`src/rtl/exu_pipe_ctrl.sv`:
```
// EX1->EX2 segment hazard and sequencing controller.
// Produces segment hold/bubble, upstream IF/ID stall/flush, MDU start/kill with a
// watchdog, and a saturating stall-cycle counter. Pure control, no datapath.
module exu_pipe_ctrl #(
    parameter int unsigned REG_IDX_W   = 5,
    parameter int unsigned MDU_TIMEOUT = 64,
    parameter int unsigned PERF_W      = 32
) (
    input  logic                 clk,
    input  logic                 rst,
    input  logic                 i_ex1_valid,
    input  logic                 i_ex1_is_mdu,
    input  logic                 i_ex1_use_rs1,
    input  logic                 i_ex1_use_rs2,
    input  logic [REG_IDX_W-1:0] i_ex1_rs1,
    input  logic [REG_IDX_W-1:0] i_ex1_rs2,
    input  logic                 i_ex2_valid,
    input  logic [REG_IDX_W-1:0] i_ex2_rd,
    input  logic                 i_ex2_write_gpr,
    input  logic                 i_ex2_mem_to_reg,
    input  logic                 i_ex2_branch_taken,
    input  logic                 i_mem_ready,
    input  logic                 i_mdu_ready,
    input  logic                 i_mdu_done,
    output logic                 o_stall_if_id,
    output logic                 o_stall_ex1,
    output logic                 o_stall_ex2,
    output logic                 o_flush_ex1,
    output logic                 o_flush_id,
    output logic                 o_mdu_start,
    output logic                 o_mdu_kill,
    output logic                 o_mdu_timeout_err,
    output logic [1:0]           o_ctrl_state,
    output logic [PERF_W-1:0]    o_stall_cycles
);

    // Wide enough to hold MDU_TIMEOUT-1 even when MDU_TIMEOUT is 1.
    localparam int unsigned WDOG_W = $clog2(MDU_TIMEOUT + 1);

    typedef enum logic [1:0] {
        StIdle    = 2'd0,
        StWaitAck = 2'd1,
        StBusy    = 2'd2,
        StDone    = 2'd3
    } state_t;

    state_t              r_state;
    state_t              w_next_state;
    logic [WDOG_W-1:0]   r_wdog;
    logic [WDOG_W-1:0]   w_wdog_next;
    logic                r_timeout_err;
    logic                w_timeout_set;
    logic [PERF_W-1:0]   r_stall_cycles;

    logic w_mem_bp;
    logic w_branch;
    logic w_load_use;
    logic w_wdog_hit;

    assign w_mem_bp   = i_ex2_valid & ~i_mem_ready;
    // Only reached when backpressure is absent, so stall_ex2=0 is implied.
    assign w_branch   = i_ex2_valid & i_ex2_branch_taken;
    assign w_load_use = i_ex1_valid & i_ex2_valid & i_ex2_write_gpr & i_ex2_mem_to_reg &
                        (i_ex2_rd != '0) &
                        ((i_ex1_use_rs1 & (i_ex1_rs1 == i_ex2_rd)) |
                         (i_ex1_use_rs2 & (i_ex1_rs2 == i_ex2_rd)));
    assign w_wdog_hit = (r_wdog == WDOG_W'(MDU_TIMEOUT - 1));

    assign o_ctrl_state      = r_state;
    assign o_mdu_timeout_err = r_timeout_err;
    assign o_stall_cycles    = r_stall_cycles;

    // Prioritised hazard resolution and FSM next-state / watchdog next value.
    always_comb begin
        o_stall_if_id = 1'b0;
        o_stall_ex1   = 1'b0;
        o_stall_ex2   = 1'b0;
        o_flush_ex1   = 1'b0;
        o_flush_id    = 1'b0;
        o_mdu_start   = 1'b0;
        o_mdu_kill    = 1'b0;
        w_next_state  = r_state;
        w_wdog_next   = '0;
        w_timeout_set = 1'b0;

        if (rst) begin
            w_next_state = StIdle;
        end else if (w_mem_bp) begin
            o_stall_if_id = 1'b1;
            o_stall_ex1   = 1'b1;
            o_stall_ex2   = 1'b1;
            // Only a completing MDU may move the FSM while the segment is frozen.
            if (r_state == StBusy) begin
                if (i_mdu_done) begin
                    w_next_state = StDone;
                end else begin
                    w_wdog_next = r_wdog;
                end
            end
        end else if (w_branch) begin
            o_flush_ex1 = 1'b1;
            o_flush_id  = 1'b1;
            // The MDU op sits in EX1, younger than the branch: abandon it.
            if (r_state != StIdle) begin
                o_mdu_kill   = 1'b1;
                w_next_state = StIdle;
            end
        end else begin
            case (r_state)
                StIdle: begin
                    if (i_ex1_valid && i_ex1_is_mdu) begin
                        o_mdu_start   = 1'b1;
                        o_stall_ex1   = 1'b1;
                        o_stall_if_id = 1'b1;
                        o_flush_ex1   = 1'b1;
                        w_next_state  = i_mdu_ready ? StBusy : StWaitAck;
                    end else if (w_load_use) begin
                        o_stall_ex1   = 1'b1;
                        o_stall_if_id = 1'b1;
                        o_flush_ex1   = 1'b1;
                    end
                end
                StWaitAck: begin
                    o_mdu_start   = 1'b1;
                    o_stall_ex1   = 1'b1;
                    o_stall_if_id = 1'b1;
                    o_flush_ex1   = 1'b1;
                    if (i_mdu_ready) begin
                        w_next_state = StBusy;
                    end
                end
                StBusy: begin
                    o_stall_ex1   = 1'b1;
                    o_stall_if_id = 1'b1;
                    o_flush_ex1   = 1'b1;
                    if (i_mdu_done) begin
                        w_next_state = StDone;
                    end else if (w_wdog_hit) begin
                        o_mdu_kill    = 1'b1;
                        w_timeout_set = 1'b1;
                        w_next_state  = StDone;
                    end else begin
                        w_wdog_next = r_wdog + 1'b1;
                    end
                end
                StDone: begin
                    // Result is written back; EX1 moves on without re-checking start.
                    w_next_state = StIdle;
                end
                default: begin
                    w_next_state = StIdle;
                end
            endcase
        end
    end

    // State, watchdog, sticky error and saturating stall counter registers.
    always_ff @(posedge clk) begin
        if (rst) begin
            r_state        <= StIdle;
            r_wdog         <= '0;
            r_timeout_err  <= 1'b0;
            r_stall_cycles <= '0;
        end else begin
            r_state <= w_next_state;
            r_wdog  <= w_wdog_next;
            if (w_timeout_set) begin
                r_timeout_err <= 1'b1;
            end
            if (o_stall_ex1 && (r_stall_cycles != {PERF_W{1'b1}})) begin
                r_stall_cycles <= r_stall_cycles + 1'b1;
            end
        end
    end

endmodule

```
`config.mk`:
```
export PLATFORM = ihp-sg13g2
export DESIGN_NAME = exu_pipe_ctrl
export DESIGN_NICKNAME = d
export VERILOG_FILES = /design/src/rtl/exu_pipe_ctrl.sv
export SDC_FILE = /design/constraint.sdc
export NUM_CORES = 1
export LEC_CHECK = 0
export BUFFER_PORTS_ARGS = -buffer_cell sg13g2_buf_2
export CORE_MARGIN = 30
export CORE_UTILIZATION = 52
export DETAILED_ROUTE_END_ITERATION = 6
export PLACE_DENSITY = 0.78
export SYNTH_ARGS = -nofsm -noshare
export SYNTH_HDL_FRONTEND = slang
export SYNTH_SLANG_ARGS = --single-unit
```
`constraint.sdc`:
```
create_clock -name clk -period 1.55 [get_ports clk]
set_input_delay 0.31 -clock clk [delete_from_list [all_inputs] [get_ports clk]]
set_output_delay 0.31 -clock clk [all_outputs]
set_load 0.03 [all_outputs]
```
==> flow_summary.yaml, run 1 <==
detailed_routing:
  drc: 0
  post_drt_wl_per_cell_um: 23.1
  wl_um: 11500
  vias_per_cell: 5.58
  antenna_left: 0
  vias: 2784
  drt-pass1-iter-count: 4
  drtIter0Drc: 203
critical_path:
  rr_startpoint: "o_stall_cycles[12]$_SDFFE_PP0P_"
  worstSetupPathType: "input port to output port"
  rrSetupSlack_ns: 0.12
  critical_path_required_ns: 1.24
  critPathArrivalTime_ns: 1.19
  start_kind: "input port"
  rr_endpoint: "o_stall_cycles[20]$_SDFFE_PP0P_"
  cp-startpoint: "i_ex2_rd[2]"
  crit_fanout: 3
  rr_worst_depth: 6
  cp-end-kind: "output port"
  cp-endpoint: "o_flush_ex1"
cells_and_area:
  fin_cells: 499
  synthToLayoutAreaGrowth_pct: 30.4
  antenna_cells: 0
  design_area_um2: 6480
  fin_util_pct: 70.4
  multiInputGateArea_um2: 2630
  final_nets: 523
  filler_cell_count: 484
  drive_gt1_share_pct: 22.4
  seq_area_um2: 2070
floorplanning:
  core_area_um2: 9210
  fp.dieW_um: 158
  die_y_um: 158
  fp-row-count: 25
  die-area_um2: 24900
  tap_cells: 0
  io_pins: 70
  start_util_pct: 54.0
run_status:
  outcome: "finished, final reports clean"
cts:
  clk_latency_ns: 0.22
  clock_sinks: 42
  cts_tree: "built"
  cts_root_buf: "buf_4"
  path_clk_slew_ns: 0.04
  clockBufferDepth: 2
  cts_buffers: 9
  cts_max_level: 3
place:
  port_buffers: 69
  dp_slack_ns: -0.102
  placed_cells: 468
  dp_hpwl_um: 9350
  place_area_um2: 6120
  gp_congestion: 0.533
synthesis:
  syn-mean-instance-area_um2: 14.9
  yosys_most_used_dff: "dfrbpq_1"
  synth-xor-area-share_pct: 3.50
  synthesis.area_um2: 4970
  synth_compound_area_share_pct: 15.3
  seq_area_frac_synth_pct: 41.4
  synth_mux_area_share_pct: 2.92
  ys_seq_elements: 42
  synth-simple-area-share_pct: 30.5
  synthCells: 333
  yosysWarnings: 1
  synth_comb_area_leader: "simple AND/OR/NAND/NOR gates"
  synth_cell_types: 36
global_route:
  first_global_vias: 2721
  grtUsageTotal_pct: 6.19
  grt_pass1_wl_um: 17100
  grt_remaining_overflow: 0
  grt_max_degree: 9
  antenna_found_initial: 0
run:
  maxCapViolations: 0
sta:
  finalHoldViolations: 0
  worst_pin_slew_ns: 0.240
  slew_headroom_pct: 90.4
  min_period_over_period_pct: 96.9
  setup_tns_ns: 0
  finalSetupViolCount: 0
  fin_skew_ns: 0.00444
  setup_slack_ns: 0.0488
  timing.fmax_mhz: 666
  drv_fanout: 0
  period_minus_slack_ns: 1.50
  drv_slew: 0
  rsz0062_at_grt: "true"
power_and_ir_drop:
  vdd_drop_max_uv: 6160
  p_per_area_nw_per_um2: 359
  p_leak_nw: 195
hold_path:
  hold_class: "flop to flop"
-- cell usage after synthesis, drive strengths merged (11+ instances only) --
| cell | count | area, µm² |
|---|---|---|
| nor2 | 25 | 185 |
| a21o | 19 | 241 |
| inv | 26 | 142 |
| nor4 | 11 | 131 |
| nor3 | 19 | 180 |
| nand2 | 13 | 94.3 |
| dfrbpq | 42 | 2060 |
| nand3 | 27 | 245 |
| buf | 18 | 172 |
| nand4 | 12 | 131 |
| a21oi | 31 | 303 |
| and2 | 11 | 102 |
-- power breakdown --
part | switching, mW | internal [mW]
Clock | 0.244 | 0.225
Combinational | 0.198 | 0.153
Sequential | 0.0169 | 1.49
Total | 0.459 | 1.87
-- cell usage in the layout, fill, tap and decap left out, types with 18 or more instances in the layout --
| master | n |
|---|---|
| nor2_1 | 23 |
| a21oi_1 | 26 |
| buf_1 | 48 |
| buf_2 | 72 |
| dfrbpq_1 | 37 |
| tiehi | 42 |
| inv_1 | 31 |
| a21o_1 | 19 |
| nor3_1 | 18 |
| nand3_1 | 27 |
-- sequential cells by signal, summed over array words and instances, names as in the netlist --
| register | flops |
|---|---|
| o_ctrl_state | 2 |
| o_mdu_timeout_err | 1 |
| o_stall_cycles | 32 |
| r_wdog | 7 |
-- cell type report --
type | count | area share (%)
Clock buffer | 9 | 2.01
Clock inverter | 6 | 0.504
Inverter | 26 | 2.21
Multi-Input combinational cell | 246 | 40.6
Sequential cell | 42 | 31.9
Tie cell | 42 | 4.70
Timing Repair Buffer | 128 | 18.1
-- worst min-delay path by stage --
stage | start | to | cells after the start
after global routing | i_mdu_done | r_wdog[4]$_SDFFE_PP0P_ | 3
final | r_wdog[6]$_SDFFE_PP0P_ | r_wdog[6]$_SDFFE_PP0P_ | 2
after CTS | r_wdog[6]$_SDFFE_PP0P_ | r_wdog[6]$_SDFFE_PP0P_ | 2
after detailed placement | r_wdog[6]$_SDFFE_PP0P_ | r_wdog[6]$_SDFFE_PP0P_ | 2
after floorplan | r_wdog[6]$_SDFFE_PP0P_ | r_wdog[6]$_SDFFE_PP0P_ | 2
after global placement | r_wdog[6]$_SDFFE_PP0P_ | r_wdog[6]$_SDFFE_PP0P_ | 2
-- cells by family after synthesis --
logic type	Yosys count
compound gates	69
other cells	1
xor+xnor	12
simple gates	157
flops	42
mux	8
buf+inv	44
-- per-stage QoR --
stage,total power [mW],hold slack (ns)
global placement,1.83,0.276
floorplan,1.71,0.258
CTS,2.32,0.290
finish,2.33,0.286
global route,2.42,0.313
detailed placement,1.84,0.277
-- routing by layer --
layer   vias to the layer above  routed length [µm]  GRT usage, %
Metal3                       58                4860          9.40
Metal2                     1218                6200          16.2
Metal5                        -                   0             0
Metal4                        0                 462             0
Metal1                     1508                   -             -
-- repair_timing --
item | 4_1_cts | 5_1_grt
setup endpoints to repair | 3 | 15
pin swaps | 3 | 13
gates resized for setup | 4 | 13
hold buffers | 0 | 0
hold endpoints to repair | 0 | 0
setup buffers | 1 | 15
-- critical path, cell delays in order --
cell and delay (ns):
buf_2 0.07, xor2_1 0.11, nor4_2 0.16, a22oi_1 0.12, nor2b_1 0.09, o21ai_1 0.10, a21oi_1 0.09, buf_2 0.14
(Power assumes the default switching activity.)
==> run 2, diff against run 1 <==
--- a/config.mk
+++ b/config.mk
@@ -7,7 +7,7 @@
 export LEC_CHECK = 0
 export BUFFER_PORTS_ARGS = -buffer_cell sg13g2_buf_2
 export CORE_MARGIN = 30
-export CORE_UTILIZATION = 52
+export CORE_UTILIZATION = 50
 export DETAILED_ROUTE_END_ITERATION = 6
 export PLACE_DENSITY = 0.78
 export SYNTH_ARGS = -nofsm -noshare
==> constraint.sdc (replaced) <==
create_clock -name clk -period 1.3 [get_ports clk]
set_input_delay 0.26 -clock clk [delete_from_list [all_inputs] [get_ports clk]]
set_output_delay 0.26 -clock clk [all_outputs]
set_load 0.03 [all_outputs]
==> run 2 against run 1 <==
Net effect: the flow now finishes with violations (setup timing); global-route usage increased by 0.30 points; design area increased by 13%; die area increased by 2.5%; flip-flop and latch count unchanged; non-clock buffer count increased by 46; largest cell class unchanged; largest power group unchanged.
==> flow_summary.yaml, run 2 (synthesis gave the netlist of run 1 again) <==
run_status:
  outcome: "finished with violations"
  violations: "setup timing"
detailed_routing:
  drt-metal2-wl_um: 7350
  dr_wl_metal3_um: 4520
  vias_per_cell: 5.65
  drt-pass1-iter-count: 4
  antenna_left: 0
  dr_wl_metal4_um: 821
  drtIter0Drc: 207
  drc: 0
  wl_um: 12700
  post_drt_wl_per_cell_um: 23.3
  vias: 3086
critical_path:
  critical_path_required_ns: 1.41
  critPathArrivalTime_ns: 1.57
  cp_common_cell: "nand4_1"
  cp_num_buf_inv: 1
  rrSetupSlack_ns: -0.16
  cp-startpoint: "o_stall_cycles[12]$_SDFFE_PP0P_"
  rr_startpoint: "o_stall_cycles[12]$_SDFFE_PP0P_"
  worstSetupPathType: "flop to flop"
  rr_endpoint: "o_stall_cycles[5]$_SDFFE_PP0P_"
  crit_cells: 7
  rr_worst_depth: 7
  start_kind: "flop"
  crit_fanout: 4
  cp-endpoint: "o_stall_cycles[5]$_SDFFE_PP0P_"
  slowest_delay_ns: 0.32
  slowest_stage: "or4_2"
  cp-end-kind: "flop"
  crit_family: "simple AND/OR/NAND/NOR gates"
  crit_path_cell_trace: "nand4_1 > or4_2 > nor3_2 > buf_1 > nor2_2 > nand4_1 > mux2_1"
global_route:
  first_global_vias: 3043
  grt_max_degree: 9
  grt_pass1_wl_um: 19300
  antenna_found_initial: 0
  grtUsageTotal_pct: 6.49
  grt_remaining_overflow: 0
floorplanning:
  fp.dieW_um: 160
  die-area_um2: 25500
  core_area_um2: 9770
  start_util_pct: 50.9
  tap_cells: 0
  die_y_um: 160
  io_pins: 70
  fp-row-count: 26
cells_and_area:
  fin_util_pct: 75.1
  synthToLayoutAreaGrowth_pct: 47.4
  fin_cells: 546
  antenna_cells: 0
  largest_reg_flops: 32
  final_cell_mix: "buf_2, buf_1, tiehi, inv_1, nand3_1"
  filler_cell_count: 434
  drive_gt1_share_pct: 31.7
  final_common_cell: "buf_2"
  final_nets: 569
place:
  dp_slack_ns: -0.237
  port_buffers: 69
  dp_hpwl_um: 9610
  gp_congestion: 0.497
  placed_cells: 513
sta:
  drv_fanout: 0
  min_period_over_period_pct: 112
  setup_slack_ns: -0.160
  timing.fmax_mhz: 685
  rsz0062_at_grt: "true"
  drv_slew: 0
  period_minus_slack_ns: 1.46
  worst_pin_slew_ns: 0.220
  setup_tns_ns: -3.13
  finalSetupViolCount: 35
  finalHoldViolations: 0
  slew_headroom_pct: 91.2
  fin_skew_ns: 0.00788
run:
  maxCapViolations: 0
cts:
  path_clk_slew_ns: 0.05
  cts_root_buf: "buf_4"
  clock_sinks: 42
  cts_tree: "built"
  clockBufferDepth: 2
  clk_latency_ns: 0.23
  cts_max_level: 3
  hold_buffers: 0
  cts_buffers: 9
power_and_ir_drop:
  p_per_area_nw_per_um2: 400
  p_switching_uw: 603
  pwr-share-clk_pct: 20.0
  vdd_drop_max_uv: 4190
  pwr-share-comb_pct: 19.0
  swShare_pct: 20.5
  p_int_mw: 2.33
  p_leak_nw: 202
  sequentialPowerShare_pct: 61.0
hold_path:
  hold-path-cell-count: 3
  hold_class: "input port to flop"
  hp-start: "i_mdu_done"
==> run 2: how the worst min path moves through the flow <==
stage	to
global route	r_wdog[4]$_SDFFE_PP0P_
detailed placement	o_mdu_timeout_err$_SDFFE_PP0P_
finish	r_wdog[4]$_SDFFE_PP0P_
global placement	r_wdog[6]$_SDFFE_PP0P_
CTS	r_wdog[4]$_SDFFE_PP0P_
floorplan	r_wdog[6]$_SDFFE_PP0P_
==> run 2: metrics by stage <==
stage	instance area [µm²]	hold slack, ns	power, mW
global route	7330	0.265	3.03
global placement	6500	0.274	2.22
finish	7330	0.269	2.94
floorplan	5370	0.258	2.07
CTS	7130	0.259	2.91
detailed placement	6500	0.285	2.23
==> run 2: power groups by stage <==
| stage | Sequential, mW | Clock, mW | Combinational, mW |
|---|---|---|---|
| after floorplan | 1.84 | 0 | 0.229 |
| after global placement | 1.81 | 0 | 0.405 |
| after detailed placement | 1.81 | 0 | 0.419 |
| after CTS | 1.79 | 0.601 | 0.521 |
| after global routing | 1.79 | 0.645 | 0.595 |
| final | 1.79 | 0.587 | 0.559 |
==> run 2: repair_timing <==
action	4_1_cts	5_1_grt
gates resized for setup	43	31
gates cloned	0	0
hold endpoints to repair	0	0
setup endpoints to repair	34	39
pin swaps	36	40
setup buffers	13	9
==> run 2: worst register-to-register path, delay by kind of cell (launching register included) <==
family,cells,stage delay (ns)
and+or+nand+nor,5,0.86
muxes,1,0.16
buffers and inverters,1,0.13
DFF,1,0.19
==> run 2: area by class of cell <==
type                            instances  area [µm²]  share of cell area, %
Timing Repair Buffer                  174        1790                   24.5
Tie cell                               42         305                   4.16
Multi-Input combinational cell        246        2820                   38.5
Sequential cell                        42        2100                   28.6
Clock buffer                           10         138                   1.88
Clock inverter                          6        32.7                  0.446
Inverter                               26         143                   1.96
==> run 2: layer usage <==
layer,track usage (%),up-vias,share of wire (%)
Metal4,0.505,2,6.5
Metal2,17.9,1362,58
Metal5,0,-,0.23
Metal3,8.70,120,36
Metal1,-,1602,-
==> run 3, diff against run 2 <==
--- a/config.mk
+++ b/config.mk
@@ -9,7 +9,9 @@
 export CORE_MARGIN = 30
 export CORE_UTILIZATION = 50
 export DETAILED_ROUTE_END_ITERATION = 6
+export GPL_TIMING_DRIVEN = 0
 export PLACE_DENSITY = 0.78
+export REMOVE_ABC_BUFFERS = 1
 export SYNTH_ARGS = -nofsm -noshare
 export SYNTH_HDL_FRONTEND = slang
 export SYNTH_SLANG_ARGS = --single-unit
==> run 3 against run 2 <==
Net effect: the run still ends with setup timing unresolved; sequential power barely moved; critical path depth is 1 higher; hold slack gained 0.00055 ns; core utilization is 2.7 points lower; fmax rose by 0.33%; combinational power fell by 5.2%; first-iteration DRC count is 44% higher; wire length decreased by 0.36%; setup slack better by 0.0048 ns; die area stayed put; design area shrank 3.6%; clock power decreased by 2%; critical path type is now input port to output port; highest routed layer is now Metal4.
==> flow_summary.yaml, run 3 (synthesis gave the netlist of run 1 again) <==
critical_path:
  rr_startpoint: "o_stall_cycles[10]$_SDFFE_PP0P_"
  cp-end-kind: "output port"
  start_kind: "input port"
  rrSetupSlack_ns: -0.14
  worstSetupPathType: "input port to output port"
  rr_worst_depth: 7
  slowest_stage: "a221oi_1"
  crit_fanout: 6
  cp-startpoint: "i_ex2_valid"
  critical_path_required_ns: 1.04
  critPathArrivalTime_ns: 1.20
  crit_path_cell_trace: "buf_2 > and2_1 > a221oi_1 > nand2_1 > o21ai_1 > buf_2 > buf_8 > buf_8"
  slowest_delay_ns: 0.21
cells_and_area:
  fin_cells: 506
  antenna_cells: 0
  final_cell_mix: "buf_2, tiehi, buf_1, inv_1"
  final_common_cell: "buf_2"
  final_nets: 530
  filler_cell_count: 453
  multiInputGateArea_um2: 2810
  fin_util_pct: 72.4
  largest_reg_flops: 32
  design_area_um2: 7070
  seq_area_um2: 2080
  drive_gt1_share_pct: 33.0
  synthToLayoutAreaGrowth_pct: 42.2
run:
  maxCapViolations: 0
sta:
  finalHoldViolations: 0
  rsz0062_at_grt: "true"
  period_minus_slack_ns: 1.46
  slew_headroom_pct: 90.1
  min_period_over_period_pct: 112
  fin_skew_ns: 0.00614
  drv_fanout: 0
  worst_pin_slew_ns: 0.248
  drv_slew: 0
  setup_slack_ns: -0.155
  timing.fmax_mhz: 687
  finalSetupViolCount: 35
place:
  port_buffers: 69
  place_area_um2: 5890
  gp_congestion: 0.533
  dp_slack_ns: -0.651
  placed_cells: 448
  dp_hpwl_um: 8790
floorplanning:
  die_y_um: 160
  core_area_um2: 9770
  fp-row-count: 26
  tap_cells: 0
  fp.dieW_um: 160
  io_pins: 70
  die-area_um2: 25500
  start_util_pct: 50.9
power_and_ir_drop:
  p_per_area_nw_per_um2: 410
  p_leak_nw: 217
  finalPower_mw: 2.90
  vdd_drop_max_uv: 4150
global_route:
  first_global_vias: 2806
  antenna_found_initial: 0
  grt_remaining_overflow: 0
  grt_pass1_wl_um: 18200
  grtUsageTotal_pct: 6.24
  grt_max_degree: 9
hold_path:
  hold-path-cell-count: 3
  hold_class: "input port to flop"
  hp-start: "i_mdu_done"
detailed_routing:
  post_drt_wl_per_cell_um: 25.0
  wl_um: 12700
  drc: 0
  vias_per_cell: 5.92
  antenna_left: 0
  vias: 2996
  drt-pass1-iter-count: 4
  drtIter0Drc: 299
cts:
  clockBufferDepth: 2
  clock_sinks: 42
  cts_root_buf: "buf_4"
  path_clk_slew_ns: 0.05
  clk_latency_ns: 0.23
  cts_tree: "built"
  cts_max_level: 3
  cts_buffers: 9
run_status:
  outcome: "finished with violations"
  violations: "setup timing"
## run 3: changes by cell type in the layout (fill, tap and decap cells not counted), moves of 3 or more
cell,change
nor2_2,-3
buf_1,-40
buf_8,+8
dfrbpq_2,-6
dfrbpq_1,+6
buf_2,-8
nor2_1,+3
## run 3: repair_timing
action | 4_1_cts | 5_1_grt
hold buffers | 0 | 0
setup endpoints to repair | 41 | 38
hold endpoints to repair | 0 | 0
setup buffers | 32 | 17
gates resized for setup | 75 | 37
pin swaps | 40 | 58
## run 3: where the power goes
group	internal, mW	switching, mW
combinational	0.261	0.269
clock	0.268	0.307
sequential	1.78	0.0139
## run 3: path summary, 6_finish.rpt
kind                                     endpoint
setup reg to reg  o_stall_cycles[23]$_SDFFE_PP0P_
hold reg to reg            r_wdog[6]$_SDFFE_PP0P_
hold / removal             r_wdog[4]$_SDFFE_PP0P_
setup / recovery                    o_stall_if_id
## run 3: layout make-up
type,instances,share of cell area [%]
clock buffers,9,1.85
multi-input cells,246,39.7
clock inverters,6,0.462
inverters,26,2.03
flip-flops and latches,42,29.5
repair buffers,135,22.1
tie cells,42,4.31
## run 3: stage by stage
step                      hold WS (ns)  TNS (ns)
after global routing             0.253     -5.89
after floorplan                  0.257    -49.56
after detailed placement         0.273    -14.66
after CTS                        0.247     -2.16
final                            0.270     -3.19
after global placement           0.272    -66.26
## run 3: critical path, delay by kind of cell
| kind | cells | cell delay, ns |
|---|---|---|
| AOI/OAI and AO/OA | 2 | 0.36 |
| buffers and inverters | 4 | 0.37 |
| and+or+nand+nor | 2 | 0.20 |
## run 3: per-layer routing
layer	GRT usage [%]	vias to the layer above	wire length [µm]
Metal5	0	-	0
Metal2	16.8	1378	7150
Metal1	-	1525	-
Metal4	0.0349	0	426
Metal3	9.05	93	5090
